## src/rtl/bcd_display_scan_if.sv

```systemverilog
// Bus bundle between the BCD source and the multiplexed 7-segment driver.
// The master supplies the packed BCD word and controls; the slave returns the display drive.
interface bcd_display_scan_if #(
   parameter int NUM_DIGITS = 2
);
   logic [4*NUM_DIGITS-1:0] bcd_in;
   logic                    bcd_load;
   logic                    lzb_en;
   logic [6:0]              seg;
   logic [NUM_DIGITS-1:0]   an;
   logic                    bcd_err;

   modport master (
      output bcd_in, bcd_load, lzb_en,
      input  seg, an, bcd_err
   );

   modport slave (
      input  bcd_in, bcd_load, lzb_en,
      output seg, an, bcd_err
   );
endinterface

```

## src/rtl/bcd_display_scan.sv

```systemverilog
// Multiplexed 7-segment driver: latches a packed BCD word and scans its digits onto an
// active-low segment bus, with inter-digit blanking, leading-zero blanking and an invalid-digit flag.
module bcd_display_scan #(
   parameter int NUM_DIGITS = 2,
   parameter int CLK_DIV    = 50000,
   parameter int BLANK_CYC  = 2
) (
   input logic               clk,
   input logic               rst_n,
   bcd_display_scan_if.slave bus
);
   localparam int IDX_W = (NUM_DIGITS > 1) ? $clog2(NUM_DIGITS) : 1;
   localparam int PW    = $clog2(CLK_DIV);
   localparam int DW    = 4 * NUM_DIGITS;

   function automatic logic [6:0] seg_decode(input logic [3:0] nib);
      logic [6:0] s;
      case (nib)
         4'd0:    s = 7'h40;
         4'd1:    s = 7'h79;
         4'd2:    s = 7'h24;
         4'd3:    s = 7'h30;
         4'd4:    s = 7'h19;
         4'd5:    s = 7'h12;
         4'd6:    s = 7'h02;
         4'd7:    s = 7'h78;
         4'd8:    s = 7'h00;
         4'd9:    s = 7'h10;
         default: s = 7'h3F;
      endcase
      return s;
   endfunction

   logic [DW-1:0]         shadow_q, shadow_d;
   logic [PW-1:0]         presc_q, presc_d;
   logic [PW-1:0]         blank_q, blank_d;
   logic [IDX_W-1:0]      idx_q, idx_d;
   logic [6:0]            seg_q, seg_d;
   logic [NUM_DIGITS-1:0] an_q, an_d;
   logic                  err_q, err_d;
   logic                  tick;
   logic [3:0]            cur_nib;
   logic                  cur_lz;
   logic                  zero_above;

   always_comb begin
      tick       = (presc_q == PW'(CLK_DIV - 1));
      shadow_d   = bus.bcd_load ? bus.bcd_in : shadow_q;
      presc_d    = tick ? '0 : presc_q + PW'(1);
      idx_d      = idx_q;
      blank_d    = '0;
      cur_nib    = '0;
      cur_lz     = 1'b0;
      zero_above = 1'b1;
      err_d      = 1'b0;
      an_d       = '1;

      if (tick) begin
         idx_d = (idx_q == IDX_W'(NUM_DIGITS - 1)) ? '0 : idx_q + IDX_W'(1);
      end

      if (tick) begin
         blank_d = PW'(BLANK_CYC);
      end else if (blank_q != '0) begin
         blank_d = blank_q - PW'(1);
      end

      // Walk from the most significant digit down so zero_above covers nibble i and everything above it.
      for (int i = NUM_DIGITS - 1; i >= 0; i--) begin
         zero_above = zero_above && (shadow_q[4*i +: 4] == 4'd0);
         err_d      = err_d | (shadow_q[4*i +: 4] > 4'd9);
         if (idx_q == IDX_W'(i)) begin
            cur_nib = shadow_q[4*i +: 4];
            cur_lz  = zero_above && (i != 0);
         end
      end

      if (blank_q == '0) begin
         for (int i = 0; i < NUM_DIGITS; i++) begin
            an_d[i] = (idx_q != IDX_W'(i));
         end
      end

      // A suppressed leading zero still gets its anode slot; only the segments go dark.
      seg_d = (bus.lzb_en && cur_lz) ? 7'h7F : seg_decode(cur_nib);
   end

   always_ff @(posedge clk) begin
      if (!rst_n) begin
         shadow_q <= '0;
         presc_q  <= '0;
         blank_q  <= '0;
         idx_q    <= '0;
         seg_q    <= 7'h7F;
         an_q     <= '1;
         err_q    <= 1'b0;
      end else begin
         shadow_q <= shadow_d;
         presc_q  <= presc_d;
         blank_q  <= blank_d;
         idx_q    <= idx_d;
         seg_q    <= seg_d;
         an_q     <= an_d;
         err_q    <= err_d;
      end
   end

   assign bus.seg     = seg_q;
   assign bus.an      = an_q;
   assign bus.bcd_err = err_q;
endmodule

```

## src/flat_wrapper.sv

```systemverilog
// flat-port wrapper written by rule: the top's interface ports become plain ports
module bcd_display_scan_flat 
#(
   parameter int NUM_DIGITS = 2,
   parameter int CLK_DIV    = 50000,
   parameter int BLANK_CYC  = 2
)
  (clk, rst_n, bus_bcd_in, bus_bcd_load, bus_lzb_en, bus_seg, bus_an, bus_bcd_err);
  bcd_display_scan_if #(.NUM_DIGITS(NUM_DIGITS)) bus_i ();
  input logic clk;
  input logic rst_n;
  input wire logic [$bits(bus_i.bcd_in)-1:0] bus_bcd_in;
  input wire logic [$bits(bus_i.bcd_load)-1:0] bus_bcd_load;
  input wire logic [$bits(bus_i.lzb_en)-1:0] bus_lzb_en;
  output wire logic [$bits(bus_i.seg)-1:0] bus_seg;
  output wire logic [$bits(bus_i.an)-1:0] bus_an;
  output wire logic [$bits(bus_i.bcd_err)-1:0] bus_bcd_err;
  assign bus_i.bcd_in = bus_bcd_in;
  assign bus_i.bcd_load = bus_bcd_load;
  assign bus_i.lzb_en = bus_lzb_en;
  assign bus_seg = bus_i.seg;
  assign bus_an = bus_i.an;
  assign bus_bcd_err = bus_i.bcd_err;
  bcd_display_scan #(.NUM_DIGITS(NUM_DIGITS), .CLK_DIV(CLK_DIV), .BLANK_CYC(BLANK_CYC)) u_core (.clk(clk), .rst_n(rst_n), .bus(bus_i));
endmodule
```

## config.mk

```make
export PLATFORM = asap7
export DESIGN_NAME = bcd_display_scan_flat
export DESIGN_NICKNAME = d
export VERILOG_FILES = /design/src/rtl/bcd_display_scan_if.sv /design/src/rtl/bcd_display_scan.sv /design/src/flat_wrapper.sv
export SDC_FILE = /design/constraint.sdc
export NUM_CORES = 1
export LEC_CHECK = 0
export ABC_CLOCK_PERIOD_IN_PS = 523
export BUFFER_PORTS_ARGS = -buffer_cell BUFx2_ASAP7_75t_R
export CAP_MARGIN = 20
export CORE_MARGIN = 1.2
export CORE_UTILIZATION = 57
export CORNER = WC
export DETAILED_ROUTE_END_ITERATION = 16
export GPL_TIMING_DRIVEN = 0
export MAX_ROUTING_LAYER = M5
export PLACE_DENSITY = 0.77
export RECOVER_POWER = 25
export SYNTH_ARGS = -nofsm -noshare
export SYNTH_HDL_FRONTEND = slang
export SYNTH_SLANG_ARGS = --single-unit
```

## constraint.sdc

```tcl
# times in ps, capacitances in fF
create_clock -name clk -period 523 [get_ports clk]
set_clock_uncertainty 15 [all_clocks]
set_input_delay 26.15 -clock clk [delete_from_list [all_inputs] [get_ports clk]]
set_output_delay 26.15 -clock clk [all_outputs]
set_load 1 [all_outputs]
```

-- Yosys cells after proc, flatten, opt, wreduce, memory -nomap -nowiden
Memory sizes are Yosys's and may differ from the RTL's. A register that Yosys moved wholly into a read port is not among the register bits.
Index checks and enable logic that the tools add are counted.
- bits in registers: 44
- ROM bits: 112
- input port bits: 12
- output and inout port bits: 10
- memories kept: 1
- memories (name ; depth ; width ; rd ports ; clocked after memory_dff ; wr ports ; line ; text):
    (name not given) ; 16 ; 7 ; 1 ; 1 ; 0 ; bcd_display_scan.sv:18 ; case (nib)
- $add $sub $neg: 3
- order comparisons: 2
- equality and inequality tests: 1
- mux-type cells: 5
- bitwise gates (word level): 4
- reductions and logical operators: 8
- operator list (kind ; number):
    $add 16x1->16 const B ; 1
    $eq 16x16->1 const B ; 1
    $logic_not 16->1 ; 1
    $reduce_bool 16->1 ; 1
    $sub 16x1->16 const B ; 1
    $gt 4x4->1 const B ; 2
    $logic_not 4->1 ; 1
    $mux 2 ; 2
    $mux 4 ; 1
    $reduce_or 2->1 ; 2
    $not 1->1 ; 3
    $reduce_or 3->1 ; 1
    $mux 1 ; 2
    $reduce_and 2->1 ; 1
    $add 1x1->1 const B ; 1
    $logic_and 1x1->1 ; 1
    $or 1x1->1 ; 1

-- Depth between registers and ports, before layout
Gate-level depths: netlist of the first run.
- depth after elaboration: 4
- gate-level depth with buffers: 6

-- Worst setup path before layout of the first run
Ideal clock, no wire load.
- path kind: register -> register
- start: register u_core.presc_q[0]
- end: register u_core.presc_q[14]
- library setup time: 29.1 ps
- arrival: 376.6 ps
- required time: 478.9 ps
- setup slack: 102.3 ps
- cell stages (with the launch flop): 7
- period minus slack after synthesis: 420.7 ps
- cell sequence: DFFHQNx1 -> OR5x1 -> BUFx6f -> OR3x1 -> OR3x1 -> NAND2x1 -> AND3x2
- word-level cells in the longest chain between the ends: 2
- ends and longest elaborated chain (item ; line ; text):
    start, declared ; bcd_display_scan.sv:35 ; logic [PW-1:0] presc_q, presc_d;
    start signal, assigned ; bcd_display_scan.sv:99 ; presc_q <= presc_d;
    parallel branches: the longest is 2 deep, another holds $add 16x1->16 ; -- ;
Several ways; the timed one is not identified.
A chain may end at the register's enable or synchronous reset.

-- Worst setup path in the final report of the first run
Ends and elaborated chain as after synthesis.

==> summary.md, run 1 <==
| Metric | Value |
|---|---|
| Rows | `27` |
| WP data required | `579 ps` |
| Final Slew Violations | `0` |
| Post-layout min period | `443 ps` |
| Synth Warn # | `1` |
| Rel. slew slack | `68.9%` |
| RSZ-0062 raised after global routing | `no` |
| Max Cap Viol | `0` |
| Final core occ | `about two thirds` |
| Post-layout nets | `292` |
| Final setup fails | `0` |
| GRT overflow | `0` |
| DIE AREA | `99.4 µm²` |
| Most common cell in the netlist | `DFFHQNx1` |
| WL/cell | `approximately 1.3 µm` |
| Initial drt markers | `23` |
| Worst hold slack | `3.77 ps` |
| Post-DRT Antenna Nets | `0` |
| PnR Total Power | `0.275 mW` |
| Post-synthesis adder-cell area fraction | `less than 1%` |
| Ports | `22` |
| WL final | `442 µm` |
| Syn Nets | `254` |
| Status | `completed` |
| Clock Tree Buf Depth | `2` |
| Placed inst area | `35.8 µm²` |
| CTS buffer count | `5` |
| Sequential cell fraction of total power | `47.8%` |
| Clock network fraction of total power | `16.3%` |
| Worst-Margin Slew | `99.4 ps` |
| Pre-antenna DRT Iters | `3` |
| Via count | `~2.0k` |
| Clock Pin Slew Worst Setup and Hold Paths | `67 ps` |
| Leakage | `437 nW` |
| Drt via density | `6.00` |
| Commonest cells in the netlist | `DFFHQNx1, AND3x1, NAND2x1` |
| Final hold violations | `0` |
| Power per cell area | `7370 nW/µm²` |
| Layout area overhead | `14.1%` |
| Cells after synthesis | `242` |
| Avg Inst Size Synth | `between 0.1 and 0.15 µm²` |
| Critical Path Slowest Stage Cell | `DFFHQNx1` |
| TNS Setup | `0 ps` |
| Crit path max-delay family | `simple AND/OR/NAND/NOR gates` |
| Critical Path AT | `499 ps` |
| Maximum VDD drop | `approximately 1.7 mV` |
| Syn Std Cell Area | `approximately 33 µm²` |
| Top cell by count, worst path | `OR3x1` |
| #FFs+latches synth | `51` |
| Clock latency on the worst-skew pair | `about 85 ps` |
| Cell Chain, Critical Path | `OR5x1 -> BUFx6f -> OR3x1 -> OR3x1 -> NAND2x1 -> AND3x2` |
| Max Fclk | `2260 MHz` |
| CORE AREA | `54.7 µm²` |
| Switching power total | `0.0810 mW` |
| Post-DP HPWL | `approximately 340 µm` |
| Buf/Inv on CP | `1` |
| First-pass GRT wire length | `775 µm` |
| Reg2reg setup slack | `80 ps` |
| DRC errors left | `0` |
| Ys flop type | `DFFHQNx1` |
| Top post-synthesis cells by area | `DFFHQNx1, AND3x1, NAND2x1, AND2x2, AO21x1` |
| Die H | `roughly 10 µm` |
| Yosys cell types | `28` |
| Max incr delay on CP | `120 ps` |
| Vias in the first global route | `1891` |
| Async SR Flop Fraction | `0%` |
| Compound-Gate Fraction of Synth Area | `15.0%` |
| CP startpoint kind | `flip-flop` |
| Buffers on Ports | `21` |
| Root Driver | `BUFx2` |
| Final period util | `84.7%` |
| Starting Density | `approximately three fifths` |
| Fraction of layout cells with a size suffix above 1 | `between 30% and 40%` |
| CTS tree | `done` |
| H-tree depth | `2` |
| Area leader, netlist | `DFFHQNx1` |
| N_diodes | `0` |
| Critical path peak fanout | `7` |
| Post-synthesis sequential area ratio | `a little under half` |
| Fillers | `293` |
| Hold WC Path Type | `primary input to flip-flop` |
| Gate power share | `between 30% and 40%` |
| RePlAce Congestion | `0.595` |
| Largest net degree at the start of global routing | `16` |
| Simple-gate share of the synthesized area | `27.9%` |
| Internal power | `0.193 mW` |
| Largest family of logic cells by synthesized area | `simple AND/OR/NAND/NOR gates` |
| XOR/XNOR Fraction of Synth Area | `under 10%` |
| CP Capture Type | `flip-flop` |
| Chip width | `9.97 µm` |
| Cell area after layout | `roughly 37 µm²` |
| Total Routing Usage GR | `under 10%` |
| Sw Ratio | `29.5%` |
| Kind of critical path | `flip-flop to flip-flop` |
| Yosys top cell area share | `45.5%` |
| Clock sinks | `between 50 and 60` |
==> metrics by stage <==
stage / instances / setup slack (ps)
floorplan: 242 / 102
global placement: 317 / 88.8
detailed placement: 317 / 86.3
CTS: 335 / 80.2
global route: 335 / 66.6
finish: 335 / 79.9
==> layout by cell type, fill, tap and decap left out, drive strengths merged, types with 3 or more instances in the layout <==
| cell | n |
|---|---|
| INV | 20 |
| OA21 | 9 |
| AND3 | 26 |
| AOI21 | 8 |
| AND4 | 3 |
| OR3 | 10 |
| XNOR2 | 6 |
| OR4 | 3 |
| OA211 | 8 |
| AND2 | 18 |
| OR2 | 7 |
| NOR2 | 6 |
| BUF | 53 |
| OR5 | 3 |
| AND5 | 3 |
| NAND2 | 21 |
| OAI21 | 6 |
| XOR2 | 4 |
| DFFHQN | 51 |
| AO21 | 13 |
==> final cells by class <==
class | count | area (µm²) | share of cell area, %
well taps | 54 | 1.57 | 4.23
multi-input cells | 157 | 15.8 | 42.3
repair buffers | 31 | 2.26 | 6.06
clock inverters | 1 | 0.0729 | 0.196
clock buffers | 7 | 0.685 | 1.84
inverters | 19 | 0.831 | 2.23
plain buffers | 15 | 1.21 | 3.25
flip-flops and latches | 51 | 14.9 | 39.9
==> kinds of logic after synthesis <==
kind of cell / after synthesis
and+or+nand+nor: 100
DFF: 51
AOI/OAI and AO/OA: 46
buffers and inverters: 34
xor gates and xnor gates: 10
adders and majority gates: 1
==> metal layers <==
metal / vias up / GRT usage, % / wire [µm]
M7: - / - / 0
M1: 891 / - / -
M3: 55 / 11.5 / 212
M4: 14 / 2.41 / 23
M5: 0 / 1.65 / 10
M2: 1049 / 12.6 / 195
M6: 0 / - / 0
==> worst register-to-register path: stages (launching register included) <==
cell and delay, ps:
DFFHQNx1 120, OR5x1 78, BUFx6f 35, OR3x1 61, OR3x1 59, NAND2x1 20
AND3x2 43
==> registers in the layout, indices dropped and copies added, names as in the netlist <==
register and count:
u_core.shadow_q 8, u_core.bus.bcd_err 1, u_core.presc_q 16, u_core.bus.an 2, u_core.blank_q 16, u_core.bus.seg 7, u_core.idx_q 1
==> what timing repair did <==
action	4_1_cts	5_1_grt
endpoints found under the hold margin	15	0
hold buffers	10	0
setup buffers	0	0
gates resized for setup	0	0
==> power groups by stage <==
stage	logic (mW)	registers (mW)	clock network, mW
2_1_floorplan	0.0888	0.133	0
3_3_place_gp	0.0967	0.135	0
3_5_place_dp	0.0975	0.135	0
4_1_cts	0.0989	0.131	0.0458
5_1_grt	0.103	0.133	0.0482
6_report	0.0986	0.131	0.0449
==> final timing paths <==
check                                        start                 end  depth (start not counted)
worst max-delay path             u_core.presc_q[0]  u_core.presc_q[14]                          6
worst max register to register   u_core.presc_q[0]  u_core.presc_q[14]                          6
worst min-delay path                         rst_n   u_core.blank_q[1]                          4
worst min register to register  u_core.presc_q[15]  u_core.presc_q[15]                          1
Power figures use the tool's default switching activity.
==> run 2: changes to the inputs <==
--- a/config.mk
+++ b/config.mk
@@ -5,7 +5,7 @@
 export SDC_FILE = /design/constraint.sdc
 export NUM_CORES = 1
 export LEC_CHECK = 0
-export ABC_CLOCK_PERIOD_IN_PS = 523
+export ABC_CLOCK_PERIOD_IN_PS = 420
 export BUFFER_PORTS_ARGS = -buffer_cell BUFx2_ASAP7_75t_R
 export CAP_MARGIN = 20
 export CORE_MARGIN = 1.2
==> constraint.sdc (replaced) <==
# times in ps, capacitances in fF
create_clock -name clk -period 420 [get_ports clk]
set_clock_uncertainty 15 [all_clocks]
set_input_delay 21 -clock clk [delete_from_list [all_inputs] [get_ports clk]]
set_output_delay 21 -clock clk [all_outputs]
set_load 1 [all_outputs]
==> summary.md, run 2 (synthesis gave the netlist of run 1 again) <==
| Metric | Value |
|---|---|
| Status | `completed` |
| Cell area after layout | `approximately 39 µm²` |
| Pre-antenna DRT Iters | `2` |
| Most Used Layer, Global Route | `M2` |
| Critical Path AT | `approximately 470 ps` |
| Root Driver | `BUFx2` |
| Sequential cell fraction of total power | `46.1%` |
| Gate power share | `37.7%` |
| WL final | `approximately 460 µm` |
| Sw Ratio | `29.8%` |
| Final core occ | `70.7%` |
| Top Registers | `u_core.blank_q (16), u_core.presc_q (16), u_core.shadow_q (8)` |
| Chip width | `9.97 µm` |
| Power per cell area | `9060 nW/µm²` |
| Via count | `2144` |
| Kind of critical path | `flip-flop to flip-flop` |
| Switching power total | `0.104 mW` |
| TNS Setup | `0 ps` |
| Starting Density | `between 50% and 60%` |
| Largest net degree at the start of global routing | `16` |
| Placed Cells | `317` |
| Placed inst area | `35.8 µm²` |
| Final std cells w/o fill | `351` |
| Clock network fraction of total power | `16.2%` |
| Post-DP HPWL | `328 µm` |
| Commonest cells after routing, fill and taps aside | `BUFx2, DFFHQNx1, AND3x1` |
| Post-DRT Antenna Nets | `0` |
| Initial drt markers | `24` |
| Die H | `9.97 µm` |
| WL/cell | `1.32 µm` |
| Maximum VDD drop | `2.06 mV` |
| CTS tree | `done` |
| WP data required | `472 ps` |
| Clock sinks | `51` |
| GRT overflow | `0` |
| N_diodes | `0` |
| CP startpoint kind | `flip-flop` |
| Internal power | `0.246 mW` |
| RSZ-0062 raised after global routing | `yes` |
| Leakage | `461 nW` |
| Layout area overhead | `18.4%` |
| Rows | `27` |
| Critical path peak fanout | `6` |
| Cell depth of the worst flop-to-flop path | `6` |
| Final setup fails | `0` |
| First-pass GRT wire length | `around 800 µm` |
| H-tree depth | `2` |
| DRC errors left | `0` |
| Final Slew Violations | `0` |
| Clock latency on the worst-skew pair | `87 ps` |
| Final hold violations | `0` |
| Max Fclk | `2390 MHz` |
| Commonest non-fill, non-tap cell in the layout | `BUFx2` |
| Hold WC Path Type | `primary input to flip-flop` |
| RePlAce Congestion | `0.590` |
| Post-layout min period | `419 ps` |
| CORE AREA | `54.7 µm²` |
| Hold Path Stages | `4` |
| Buffers on Ports | `21` |
| Worst-Margin Slew | `102 ps` |
| Max Cap Viol | `0` |
| CTS buffer count | `5` |
| Rel. slew slack | `68.3%` |
| Drt via density | `6.11` |
| Final period util | `99.8%` |
| Clock Pin Slew Worst Setup and Hold Paths | `70 ps` |
| CP Capture Type | `flip-flop` |
| PnR Total Power | `0.351 mW` |
| M4 usage in global routing | `1.92%` |
| Ports | `22` |
| Clock Tree Buf Depth | `2` |
| Vias in the first global route | `1973` |
| Total Routing Usage GR | `7.85%` |
| Post-layout nets | `308` |
| DIE AREA | `between 90 and 100 µm²` |
| Fraction of layout cells with a size suffix above 1 | `42.1%` |
| GR Util M3 | `roughly an eighth` |
| M2 Use GR | `14.0%` |
## run 2: cell types whose count changed in the layout (fill, tap and decap cells not counted)
cell and change:
AND5x1 -1, AND5x2 +1, BUFx2 +15, BUFx6f +1
## run 2: power by group through the flow
stage / Sequential, mW / Clock (mW) / Combinational, mW
final: 0.162 / 0.0569 / 0.132
after floorplan: 0.166 / 0 / 0.111
after CTS: 0.161 / 0.0573 / 0.128
after global routing: 0.163 / 0.0600 / 0.138
after detailed placement: 0.168 / 0 / 0.121
after global placement: 0.168 / 0 / 0.120
## run 2: worst paths after layout
path	start	to	slack, ps
min	bus_bcd_in[1]	u_core.shadow_q[1]	10
min reg2reg	u_core.presc_q[15]	u_core.presc_q[15]	72
max	u_core.presc_q[4]	u_core.presc_q[14]	0.8
max reg2reg	u_core.presc_q[4]	u_core.presc_q[14]	0.8
## run 2: worst max-delay path, stage by stage, from the launching register on
cell	delay (ps)
DFFHQNx1	98
OR5x1	80
BUFx6f	33
OR3x1	55
OR3x1	56
NAND2x1	20
AND3x2	43
## run 2: repair_timing
action                     in CTS  in global routing
gates resized for setup         0                  1
setup buffers                   9                  6
hold buffers                   11                  0
gates cloned                    0                  0
setup endpoints to repair      13                 17
pin swaps                       3                  3
hold endpoints to repair       16                  0
## run 2: cell type report
cell class	count	area, µm²
Clock buffer	7	0.685
Fill cell	289	16.0
Clock inverter	1	0.0729
Timing Repair Buffer	47	3.50
Sequential cell	51	14.9
Inverter	19	0.831
Tap cell	54	1.57
Buffer	15	1.21
Multi-Input combinational cell	157	15.9
## run 2: stage by stage
stage / setup slack [ps] / hold slack, ps
3_3_place_gp: -14.1 / 73.3
3_5_place_dp: -15.5 / 74.6
6_report: 0.794 / 10.3
5_1_grt: -14.2 / 5.37
4_1_cts: -7.24 / 8.77
2_1_floorplan: -0.660 / 33.3
## run 2: per-layer routing
metal | share of wire (%) | routed length, µm
M5 | 2.4 | 11
M3 | 48 | 224
M4 | 4.5 | 21
M7 | 0 | 0
M6 | 0 | 0
M2 | 45 | 207
==> run 3: changes to the inputs <==
--- a/config.mk
+++ b/config.mk
@@ -5,17 +5,17 @@
 export SDC_FILE = /design/constraint.sdc
 export NUM_CORES = 1
 export LEC_CHECK = 0
-export ABC_CLOCK_PERIOD_IN_PS = 420
+export ABC_CLOCK_PERIOD_IN_PS = 350
 export BUFFER_PORTS_ARGS = -buffer_cell BUFx2_ASAP7_75t_R
 export CAP_MARGIN = 20
 export CORE_MARGIN = 1.2
-export CORE_UTILIZATION = 57
+export CORE_UTILIZATION = 53
 export CORNER = WC
 export DETAILED_ROUTE_END_ITERATION = 16
 export GPL_TIMING_DRIVEN = 0
+export HOLD_SLACK_MARGIN = 5.0
 export MAX_ROUTING_LAYER = M5
-export PLACE_DENSITY = 0.77
-export RECOVER_POWER = 25
+export PLACE_DENSITY = 0.76
 export SYNTH_ARGS = -nofsm -noshare
 export SYNTH_HDL_FRONTEND = slang
 export SYNTH_SLANG_ARGS = --single-unit
==> constraint.sdc (replaced) <==
# times in ps, capacitances in fF
create_clock -name clk -period 350 [get_ports clk]
set_clock_uncertainty 15 [all_clocks]
set_input_delay 17.5 -clock clk [delete_from_list [all_inputs] [get_ports clk]]
set_output_delay 17.5 -clock clk [all_outputs]
set_load 1 [all_outputs]
==> summary.md, run 3 (synthesis gave the netlist of run 1 again) <==
| Metric | Value |
|---|---|
| Status | `finished, violations left` |
| Failing checks | `negative setup slack` |
| Final Slew Violations | `0` |
| N_diodes | `0` |
| RePlAce Congestion | `0.561` |
| Chip width | `10.3 µm` |
| Rows | `28` |
| Cell area after layout | `41.7 µm²` |
| Top Registers | `u_core.blank_q (16), u_core.presc_q (16), u_core.shadow_q (8)` |
| First-pass GRT wire length | `891 µm` |
| Worst hold slack | `33.8 ps` |
| Initial drt markers | `a little under 50` |
| Post-DP HPWL | `329 µm` |
| Total Routing Usage GR | `8.55%` |
| Pre-CTS setup slack | `-87.4 ps` |
| Commonest non-fill, non-tap cell in the layout | `BUFx2` |
| Kind of critical path | `flip-flop to flip-flop` |
| Worst-Margin Slew | `108 ps` |
| CP startpoint kind | `flip-flop` |
| Post-layout nets | `around 330` |
| Final worst setup slack | `-64.2 ps` |
| Vias in the first global route | `2074` |
| Crit. Startpoint | `u_core.presc_q[3]` |
| DIE AREA | `105 µm²` |
| Crit path max-delay family | `simple AND/OR/NAND/NOR gates` |
| Levels on crit path | `7` |
| Power per cell area | `10600 nW/µm²` |
| WL final | `523 µm` |
| Pre-antenna DRT Iters | `3` |
| Reg2reg setup slack | `-64 ps` |
| Root Driver | `BUFx2` |
| Max Cap Viol | `0` |
| Placed inst area | `36.6 µm²` |
| RR Startpoint | `u_core.presc_q[3]` |
| Critical Path Slowest Stage Cell | `DFFHQNx1` |
| Final core occ | `71.0%` |
| CORE AREA | `approximately 59 µm²` |
| Fraction of layout cells with a size suffix above 1 | `48.8%` |
| Footprint of the multi-input gates | `16.9 µm²` |
| Max Fclk | `about 2400 MHz` |
| Clock latency on the worst-skew pair | `roughly 86 ps` |
| Clock Pin Slew Worst Setup and Hold Paths | `66 ps` |
| Final std cells w/o fill | `378` |
| Cell Chain, Critical Path | `BUFx3 -> OR4x1 -> OR5x1 -> OA21x2 -> BUFx6f -> OAI21x1 -> AOI21x1` |
| Final period util | `118%` |
| WP data required | `422 ps` |
| CTS tree | `done` |
| Layout area overhead | `27.7%` |
| Final hold violations | `0` |
| Critical path peak fanout | `5` |
| Critical Path AT | `486 ps` |
| Buf/Inv on CP | `2` |
| Buffers on Ports | `21` |
| Die H | `10.3 µm` |
| Clock Tree Buf Depth | `2` |
| CTS buffer count | `5` |
| Starting Density | `55.6%` |
| RSZ-0062 raised after global routing | `yes` |
| R2r endpoint | `u_core.presc_q[15]` |
| Final setup fails | `38` |
| Placed Cells | `319` |
| H-tree depth | `2` |
| Hold WC Path Type | `primary input to flip-flop` |
| Clock sinks | `51` |
| Commonest cells after routing, fill and taps aside | `BUFx2, DFFHQNx1, AND3x1` |
| Post-layout min period | `414 ps` |
| GRT overflow | `0` |
| Cell depth of the worst flop-to-flop path | `7` |
| DRC errors left | `0` |
| Post-DRT Antenna Nets | `0` |
| Max incr delay on CP | `about 94 ps` |
| Largest net degree at the start of global routing | `15` |
| CP Capture Type | `flip-flop` |
| WL/cell | `~1.4 µm` |
| CP endpoint | `u_core.presc_q[15]` |
| Leakage | `516 nW` |
| Area taken by flip-flops and latches | `14.9 µm²` |
| Drt via density | `~6` |
| Rel. slew slack | `66.3%` |
| Ports | `22` |
| Maximum VDD drop | `3.33 mV` |
| Fillers | `between 200 and 300` |
| Via count | `2248` |
## run 3: cell count changes in the layout (fill, tap and decap cells not counted), moves of 2 or more
cell and delta:
AND2x2 -8, AND2x4 +9, AO21x1 -2, AO21x2 +2, BUFx2 +18, BUFx3 +4
BUFx6f +3, INVx1 -2, INVx2 +2
## run 3: metal layers
metal  track usage (%)  routed length (µm)  vias to the layer above
M1                   -                   -                      975
M2                15.2                 224                     1189
M3                12.3                 252                       69
M4                2.22                  31                       15
M5                2.51                  15                        0
M6                   -                   0                        0
M7                   -                   0                        -
## run 3: area by class of cell
class                           count  area share (%)
Multi-Input combinational cell    158            40.4
Sequential cell                    51            35.6
Timing Repair Buffer               73            13.2
Tap cell                           56            3.91
Buffer                             14            3.14
Inverter                           19            2.06
Clock buffer                        7            1.64
## run 3: worst min-delay path by stage
stage          slack [ps]  cells after the start                from                  to
2_1_floorplan          30                      2               rst_n   u_core.blank_q[1]
3_3_place_gp           73                      1  u_core.presc_q[15]  u_core.presc_q[15]
3_5_place_dp           73                      3               rst_n   u_core.blank_q[1]
4_1_cts                 5                      4       bus_bcd_in[0]  u_core.shadow_q[0]
5_1_grt                24                      5       bus_bcd_in[4]  u_core.shadow_q[4]
6_report               34                      5       bus_bcd_in[1]  u_core.shadow_q[1]
## run 3: timing repair
action                                 in CTS  in global routing
hold buffers                               17                  4
setup endpoints to repair                  40                 40
cloned                                      2                  0
setup buffers                              26                  5
endpoints found under the hold margin      16                  6
pin swaps                                  23                 17
resized for setup                          15                  1
## run 3: report_power, final
part	internal (mW)	switching, mW	leakage (nW)	total, mW
combinational	0.111	0.0724	364	0.184
sequential	0.174	0.0206	142	0.194
clock	0.0250	0.0399	10.8	0.0649
## run 3: per-stage QoR
step | setup TNS (ps) | total power [mW]
final | -1765 | 0.443
after global routing | -2246 | 0.458
after CTS | -2032 | 0.440
after detailed placement | -1884 | 0.359
after global placement | -1817 | 0.358
after floorplan | -1155 | 0.343
## run 3: worst reg2reg max path: cells and delay by family, from the launching register on
kind	cells	stage delay [ps]
compound gates	3	94
flops	1	94
simple gates	2	139
buf+inv	2	74
